[config.mk]
export PLATFORM = asap7
export DESIGN_NAME = iter_compare_unit
export DESIGN_NICKNAME = d
export VERILOG_FILES = /design/src/rtl/cmp_pkg.sv /design/src/rtl/cmp_slice.sv /design/src/rtl/iter_compare_unit.sv
export SDC_FILE = /design/constraint.sdc
export NUM_CORES = 1
export LEC_CHECK = 0
export ABC_AREA = 1
export BUFFER_PORTS_ARGS = -buffer_cell BUFx3_ASAP7_75t_R
export CAP_MARGIN = 20
export CORE_AREA = 0.5 0.5 11.3 11.5
export CORNER = BC
export CTS_CLUSTER_DIAMETER = 15
export DETAILED_ROUTE_END_ITERATION = 8
export DIE_AREA = 0 0 11.8 12
export PLACE_DENSITY = 0.77
export SLEW_MARGIN = 20
export SYNTH_ARGS = -nofsm -noshare
export SYNTH_HDL_FRONTEND = slang
export SYNTH_SLANG_ARGS = --single-unit
[constraint.sdc]
# times in ps, capacitances in fF
create_clock -name clock -period 740 [get_ports clock]
set_clock_uncertainty 5 [all_clocks]
set_input_delay 111 -clock clock [delete_from_list [all_inputs] [get_ports clock]]
set_output_delay 111 -clock clock [all_outputs]
set_load 1 [all_outputs]
[src/rtl/cmp_pkg.sv]
// Shared definitions for the iterative comparator and the branch logic.
// Contents: compare-mode encodings, FSM state encoding, and helpers
// that classify a mode and decode the boolean outcome from eq/lt.
package cmp_pkg;

  typedef enum logic [2:0] {
    CMP_EQ  = 3'd0,
    CMP_NE  = 3'd1,
    CMP_LT  = 3'd2,
    CMP_LTU = 3'd3,
    CMP_GE  = 3'd4,
    CMP_GEU = 3'd5
  } cmp_mode_t;

  typedef enum logic [1:0] {
    IDLE,
    SCAN,
    DONE
  } cmp_state_t;

  // Signed modes are handled by flipping the operand sign bits at capture.
  function automatic logic is_signed_mode(input logic [2:0] m);
    return (m == CMP_LT) || (m == CMP_GE);
  endfunction

  // Encodings 6 and 7 are reserved.
  function automatic logic is_reserved_mode(input logic [2:0] m);
    return (m > CMP_GEU);
  endfunction

  function automatic logic decode_result(input logic [2:0] m,
                                         input logic       eq,
                                         input logic       lt);
    logic r;
    r = 1'b0;
    case (m)
      CMP_EQ:           r = eq;
      CMP_NE:           r = !eq;
      CMP_LT, CMP_LTU:  r = lt;
      CMP_GE, CMP_GEU:  r = !lt;
      default:          r = 1'b0;
    endcase
    return r;
  endfunction

endpackage

[src/rtl/cmp_slice.sv]
// Combinational unsigned compare of one operand slice.
// Ports:
//   a, b : slice operands (SLICE bits)
//   neq  : a != b
//   lt   : a < b, unsigned
module cmp_slice #(
  parameter int unsigned SLICE = 8
) (
  input  logic [SLICE-1:0] a,
  input  logic [SLICE-1:0] b,
  output logic             neq,
  output logic             lt
);

  always_comb begin
    neq = (a != b);
    lt  = (a < b);
  end

endmodule

[src/rtl/iter_compare_unit.sv]
// Multi-cycle WIDTH-bit comparator: scans one SLICE-bit slice per cycle,
// most-significant slice first, with valid/ready on both sides.
// Ports:
//   clock, reset         : clock, synchronous active-high reset
//   in_valid, in_ready   : input handshake
//   op_a, op_b, mode     : operands and compare mode (6,7 reserved)
//   out_valid, out_ready : output handshake
//   result, eq, lt       : selected outcome, A==B, A<B (signedness per mode)
//   mode_err             : captured mode is a reserved encoding
//   busy                 : unit is not idle
module iter_compare_unit
  import cmp_pkg::*;
#(
  parameter int unsigned WIDTH      = 32,
  parameter int unsigned SLICE      = 8,
  parameter bit          EARLY_EXIT = 1'b1
) (
  input  logic             clock,
  input  logic             reset,
  input  logic             in_valid,
  output logic             in_ready,
  input  logic [WIDTH-1:0] op_a,
  input  logic [WIDTH-1:0] op_b,
  input  logic [2:0]       mode,
  output logic             out_valid,
  input  logic             out_ready,
  output logic             result,
  output logic             eq,
  output logic             lt,
  output logic             mode_err,
  output logic             busy
);

  localparam int unsigned NSLICE = WIDTH / SLICE;
  localparam int unsigned IDXW   = (NSLICE > 1) ? $clog2(NSLICE) : 1;
  localparam logic [IDXW-1:0] IDX_TOP = IDXW'(NSLICE - 1);

  cmp_state_t state, state_next;

  logic [WIDTH-1:0] a_q, b_q;
  logic [WIDTH-1:0] sign_bit;
  logic [2:0]       mode_q;
  logic [IDXW-1:0]  idx;
  logic             eq_q, lt_q, result_q, mode_err_q;
  logic             diff_seen, first_lt;

  logic [SLICE-1:0] a_sl, b_sl;
  logic             s_neq, s_lt;
  logic             accept, scan_end, fin_eq, fin_lt;

  always_comb begin
    sign_bit           = '0;
    sign_bit[WIDTH-1]  = 1'b1;
  end

  assign a_sl = a_q[idx*SLICE +: SLICE];
  assign b_sl = b_q[idx*SLICE +: SLICE];

  cmp_slice #(
    .SLICE (SLICE)
  ) u_slice (
    .a   (a_sl),
    .b   (b_sl),
    .neq (s_neq),
    .lt  (s_lt)
  );

  assign in_ready  = (state == IDLE) && !reset;
  assign accept    = in_valid && in_ready;
  assign out_valid = (state == DONE);
  assign busy      = (state != IDLE);
  assign result    = result_q;
  assign eq        = eq_q;
  assign lt        = lt_q;
  assign mode_err  = mode_err_q;

  // Without early exit the first (most-significant) difference is remembered
  // in diff_seen/first_lt and only reported once slice 0 has been scanned.
  always_comb begin
    state_next = state;
    scan_end   = 1'b0;
    fin_eq     = 1'b0;
    fin_lt     = 1'b0;
    case (state)
      IDLE: begin
        if (accept) state_next = is_reserved_mode(mode) ? DONE : SCAN;
      end
      SCAN: begin
        if (EARLY_EXIT && s_neq) begin
          scan_end = 1'b1;
          fin_eq   = 1'b0;
          fin_lt   = s_lt;
        end else if (idx == '0) begin
          scan_end = 1'b1;
          fin_eq   = !(diff_seen || s_neq);
          fin_lt   = diff_seen ? first_lt : (s_neq && s_lt);
        end
        if (scan_end) state_next = DONE;
      end
      DONE: begin
        if (out_ready) state_next = IDLE;
      end
      default: state_next = IDLE;
    endcase
  end

  always_ff @(posedge clock) begin
    if (reset) state <= IDLE;
    else       state <= state_next;
  end

  always_ff @(posedge clock) begin
    if (reset) begin
      a_q        <= '0;
      b_q        <= '0;
      mode_q     <= '0;
      idx        <= '0;
      eq_q       <= 1'b0;
      lt_q       <= 1'b0;
      result_q   <= 1'b0;
      mode_err_q <= 1'b0;
      diff_seen  <= 1'b0;
      first_lt   <= 1'b0;
    end else if (accept) begin
      a_q        <= op_a ^ (is_signed_mode(mode) ? sign_bit : '0);
      b_q        <= op_b ^ (is_signed_mode(mode) ? sign_bit : '0);
      mode_q     <= mode;
      idx        <= IDX_TOP;
      eq_q       <= 1'b0;
      lt_q       <= 1'b0;
      result_q   <= 1'b0;
      mode_err_q <= is_reserved_mode(mode);
      diff_seen  <= 1'b0;
      first_lt   <= 1'b0;
    end else if (state == SCAN) begin
      if (scan_end) begin
        eq_q     <= fin_eq;
        lt_q     <= fin_lt;
        result_q <= decode_result(mode_q, fin_eq, fin_lt);
      end else begin
        idx <= idx - 1'b1;
        if (s_neq && !diff_seen) begin
          diff_seen <= 1'b1;
          first_lt  <= s_lt;
        end
      end
    end
  end

endmodule

==> reports/qor.yml, run 1 <==
detailed_routing:
  route.detailed.drc: 0
  wl_per_cell_um: 1.72
  first_pass_iters: 4
  drtIter0Drc: 163
  vias_per_cell: 6.71
  m4_length_um: 94
  topRoutingLayerUsed: "M5"
  wl_m3_um: 520
  final_antenna_net_count: 0
  routedLengthm2_um: 388
  wl_um: 1040
  via_count: 4037
power_and_ir_drop:
  power.density_nw_per_um2: 6900
  power_uw: 461
  p_leak_uw: 0.0397
  ir_worst_vdd_mv: 3.07
cells_and_area:
  area_delta_synth_final_pct: 17.1
  final_util_pct: 57.5
  final_common_cell: "INVx1"
  num-nets-final: 588
  mostFrequentLayoutCells: "INVx1, BUFx3, DFFHQNx1"
  antenna_cells: 0
  drive_gt1_share_pct: 23.6
sta:
  hold_ws_ps: 33.5
  min_period_ps: 373
  fin_crit_sh_pct: 50.5
  hold_viol: 0
  setup_viol: 0
  fmax_ghz: 2.68
  rsz0062_at_grt: "no"
  tightestPinTransition_ps: 211
  slew_headroom_pct: 34.0
  setup_tns_ps: 0
  slew_violations: 0
worst_setup_path:
  crit_type: "register to register"
  arrival_ps: 407
  end_kind: "register"
  crit_buf_inv: 1
  cpMaxStageDelayCell: "DFFHQNx2"
  cp_top_family: "simple AND/OR/NAND/NOR gates"
  crit_chain: "INVx6 > NAND2x1 > AOI21x1 > NOR2x1 > XOR2x2 > NAND2x1 > NOR2x2 > NAND3x2 > NOR2x2 > NOR2x2 > NAND2x1 > AOI21x1"
  critical_path_required_ps: 774
  path_depth: 12
  cp_max_fo: 42
  reg2reg_depth: 12
  start_kind: "register"
  worst_path_largest_cell_delay_ps: 111
yosys:
  syn_area_per_cell_um2: 0.125
  synth_top_area_share_pct: 38.3
  synth_area_leaders: "DFFHQNx1, AO32x1, NAND2x1"
  ys_seq_elements: 75
  yosys_warnings: 1
  synth_seq_area_share_pct: 38.3
  synth_area_leader_cell: "DFFHQNx1"
  yosys.cell_types.count: 26
  syn_area_um2: 57.0
  synth_nets: 529
  synth_cells: 458
hold_path:
  hold_path_depth: 1
  hold_class: "register to register"
clock_tree:
  hold_buffers: 0
  cts_resized: 0
  clkTransAtPathRegs_ps: 21
  cts_setup_buffers: 0
  cts.path.max_buffers: 2
  clk_latency_ps: 48
  cts_tree: "built"
  cts_buffers: 9
  root_buffer: "BUFx4"
  htreeDepth: 3
  clock-sinks: 75
flow_run:
  drv_cap: 0
die:
  die_w_um: 11.8
  core_region_area_um2: 116
  ios: 78
  rows: 40
  die_h_um: 12
  start_util_pct: 49.1
  die-area_um2: 142
global_route:
  grt_pass1_vias: 3956
  gr-total-overflow: 0
  globalRouteTotalUtil_pct: 9.29
  grt_pass1_wl_um: 1710
  grt_max_degree: 67
status:
  status: "completed"
placed_design:
  io_buffers: 77
  gp_congestion: 0.533
  hpwl_um: 741
## synthesized netlist by cell type, drive strengths merged
library cell  count
INV              88
XOR2              6
NOR2             50
NAND2            54
XNOR2             5
OAI22             2
BUF              33
AND3              3
AO21              4
AND2              9
AOI211            1
OA21              2
DFFHQN           75
NAND3             3
OR2               1
AO32             66
OAI21            26
AOI21            30
## registers in the layout, indices dropped and copies added (netlist names)
signal    count
result        1
state         2
a_q          32
eq            1
mode_q        3
mode_err      1
b_q          32
lt            1
idx           2
## logic make-up (layout without fill, tap and decap cells)
group / count (synthesis) / in the layout / share of synthesized area (%)
AOI/OAI and AO/OA: 131 / 131 / 26.7
xor gates and xnor gates: 11 / 11 / 3.22
buffers and inverters: 121 / 185 / 12.3
DFF: 75 / 75 / 38.3
and+or+nand+nor: 120 / 120 / 19.4
## power breakdown
| group | internal, µW | leakage [µW] | total, µW | switching (µW) |
|---|---|---|---|---|
| logic | 53.1 | 0.0251 | 120 | 66.4 |
| clock network | 87.9 | 0.00244 | 153 | 64.8 |
| registers | 175 | 0.0122 | 189 | 13.8 |
## layout make-up
type,count,area (µm²)
Fill cell,653,49.3
Multi-Input combinational cell,262,28.2
Sequential cell,75,21.9
Timing Repair Buffer,81,7.35
Inverter,88,3.94
Tap cell,80,2.33
Clock buffer,12,2.23
Clock inverter,4,0.875
## per-stage QoR
step / setup slack, ps / area (µm²) / cells
2_1_floorplan: 417 / 57.0 / 458
3_3_place_gp: 360 / 63.2 / 584
3_5_place_dp: 371 / 63.7 / 586
4_1_cts: 371 / 66.8 / 602
5_1_grt: 357 / 66.8 / 602
6_report: 367 / 66.8 / 602
## worst paths after layout
check	startpoint	end	slack [ps]
setup / recovery	idx[0]$_SDFFE_PP0P_	state[1]$_SDFFE_PP0P_	367
hold / removal	b_q[31]$_SDFFE_PP0P_	b_q[31]$_SDFFE_PP0P_	33
setup reg to reg	idx[0]$_SDFFE_PP0P_	state[1]$_SDFFE_PP0P_	367
hold reg to reg	b_q[31]$_SDFFE_PP0P_	b_q[31]$_SDFFE_PP0P_	33
## layer usage
| metal | GRT usage (%) | vias to the layer above |
|---|---|---|
| M7 | 0 | - |
| M6 | 0 | 0 |
| M5 | 3.05 | 0 |
| M4 | 2.38 | 49 |
| M3 | 18.4 | 211 |
| M2 | 21.7 | 2141 |
| M1 | - | 1636 |
Power figures use the tool's default switching activity.
==> inputs of run 2 (changes only) <==
==> constraint.sdc (replaced) <==
# times in ps, capacitances in fF
create_clock -name clock -period 387 [get_ports clock]
set_clock_uncertainty 5 [all_clocks]
set_input_delay 58.05 -clock clock [delete_from_list [all_inputs] [get_ports clock]]
set_output_delay 58.05 -clock clock [all_outputs]
set_load 1 [all_outputs]
==> run 2 against run 1 <==
Against the previous run:
- final cell count increased by 0.50%
- combinational power increased by 91%
- sequential power is 90% higher
- count of clock-buffer cells in the layout increased by 1
- critical path depth stayed put
- non-clock buffer count rose by 3
- register-to-register slack worse by 280 ps
- die area unchanged
- first-iteration DRC count is 17% lower
- critical path type unchanged
- largest power group unchanged
- highest routed layer unchanged
==> reports/qor.yml, run 2 (synthesis results as in run 1) <==
status:
  status: "completed"
clock_tree:
  clock-sinks: 75
  root_buffer: "BUFx4"
  clk_latency_ps: 47
  cts_tree: "built"
  clkTransAtPathRegs_ps: 18
  cts_setup_buffers: 0
  htreeDepth: 3
  hold_buffers: 0
  cts.path.max_buffers: 2
  cts_buffers: 9
  cts_resized: 0
hold_path:
  hold_path_depth: 2
  min_to: "state[0]$_SDFFE_PP0P_"
  hold_class: "primary input to register"
  hold_path.startpoint: "reset"
worst_setup_path:
  end_kind: "register"
  critical_path_required_ps: 419
  cp_max_fo: 25
  arrival_ps: 337
  r2r_slack_ps: 82
  reg2reg_to: "state[1]$_SDFFE_PP0P_"
  r2r-start: "idx[0]$_SDFFE_PP0P_"
  start_kind: "register"
  crit_type: "register to register"
  reg2reg_depth: 12
sta:
  hold_ws_ps: 14.8
  hold_viol: 0
  fin_crit_sh_pct: 78.8
  rsz0062_at_grt: "no"
  setup_viol: 0
  tightestPinTransition_ps: 107
  fmax_ghz: 3.28
  min_period_ps: 305
  setup_tns_ps: 0
  slew_headroom_pct: 66.7
  slew_violations: 0
cells_and_area:
  final_util_pct: 56.3
  mostFrequentLayoutCells: "INVx1, BUFx3, DFFHQNx1"
  antenna_cells: 0
  top_regs: "a_q (32), b_q (32), mode_q (3)"
  final_common_cell: "INVx1"
  area_delta_synth_final_pct: 14.6
  num-nets-final: 591
  fin_cells: 605
  drive_gt1_share_pct: 24.0
power_and_ir_drop:
  p_leak_uw: 0.0387
  power_uw: 781
  power.density_nw_per_um2: 12000
  ir_worst_vdd_mv: 5.05
die:
  die-area_um2: 142
  die_w_um: 11.8
  start_util_pct: 49.1
  die_h_um: 12
  core_region_area_um2: 116
  ios: 78
  rows: 40
placed_design:
  hpwl_um: 773
  io_buffers: 77
  dp_cells: 589
  gp_congestion: 0.548
detailed_routing:
  wl_um: 1010
  first_pass_iters: 4
  wl_per_cell_um: 1.66
  final_antenna_net_count: 0
  vias_per_cell: 6.60
  via_count: 3992
  drtIter0Drc: 136
  route.detailed.drc: 0
flow_run:
  drv_cap: 0
global_route:
  globalRouteTotalUtil_pct: 8.90
  grt_pass1_wl_um: 1670
  gr-total-overflow: 0
  grt_max_degree: 67
  grt_pass1_vias: 3966
==> run 2: final cells by class <==
| cell class | count | area (µm²) |
|---|---|---|
| fillers | 648 | 50.7 |
| well taps | 80 | 2.33 |
| clock buffers | 13 | 1.41 |
| flip-flops and latches | 75 | 21.9 |
| repair buffers | 84 | 7.41 |
| inverters | 88 | 3.94 |
| multi-input cells | 262 | 28.2 |
| clock inverters | 3 | 0.248 |
==> run 2: metrics by stage <==
stage / setup WS, ps / area [µm²]
4_1_cts: 85.7 / 65.4
3_3_place_gp: 86.7 / 63.7
2_1_floorplan: 141 / 57.0
6_report: 82.1 / 65.4
3_5_place_dp: 84.5 / 63.7
5_1_grt: 68.3 / 65.4
==> run 2: how the worst max path moves through the flow <==
stage | from | to | slack [ps] | depth (start not counted)
final | idx[0]$_SDFFE_PP0P_ | state[1]$_SDFFE_PP0P_ | 82 | 12
after global routing | idx[0]$_SDFFE_PP0P_ | state[1]$_SDFFE_PP0P_ | 68 | 12
after CTS | idx[0]$_SDFFE_PP0P_ | state[1]$_SDFFE_PP0P_ | 86 | 12
after detailed placement | idx[0]$_SDFFE_PP0P_ | idx[1]$_SDFFE_PP0P_ | 84 | 11
after global placement | idx[0]$_SDFFE_PP0P_ | idx[1]$_SDFFE_PP0P_ | 87 | 11
after floorplan | idx[0]$_SDFFE_PP0P_ | idx[1]$_SDFFE_PP0P_ | 141 | 13
==> run 2: critical path, stage by stage, from the launching register on <==
cell and delay (ps):
DFFHQNx2 80, BUFx6f 36, NOR2x1 15, OAI21x1 8, NAND2x1 19, XOR2x2 23
NAND2x1 13, NOR2x2 16, NAND3x2 20, NOR2x2 16, NOR2x2 11, NAND2x1 9
AOI21x1 9
==> run 2: routing by layer <==
layer | GRT usage [%] | vias to the layer above | wire [µm]
M1 | - | 1645 | -
M2 | 20.6 | 2115 | 378
M3 | 17.8 | 186 | 518
M4 | 2.87 | 46 | 83
M5 | 2.20 | 0 | 26
M6 | 0 | 0 | 0
M7 | 0 | - | 0
==> run 2: power by group <==
group          switching [µW]  internal, µW  leakage [µW]
clock network             102          90.3       0.00127
registers                24.2           336        0.0122
logic                     129           100        0.0252
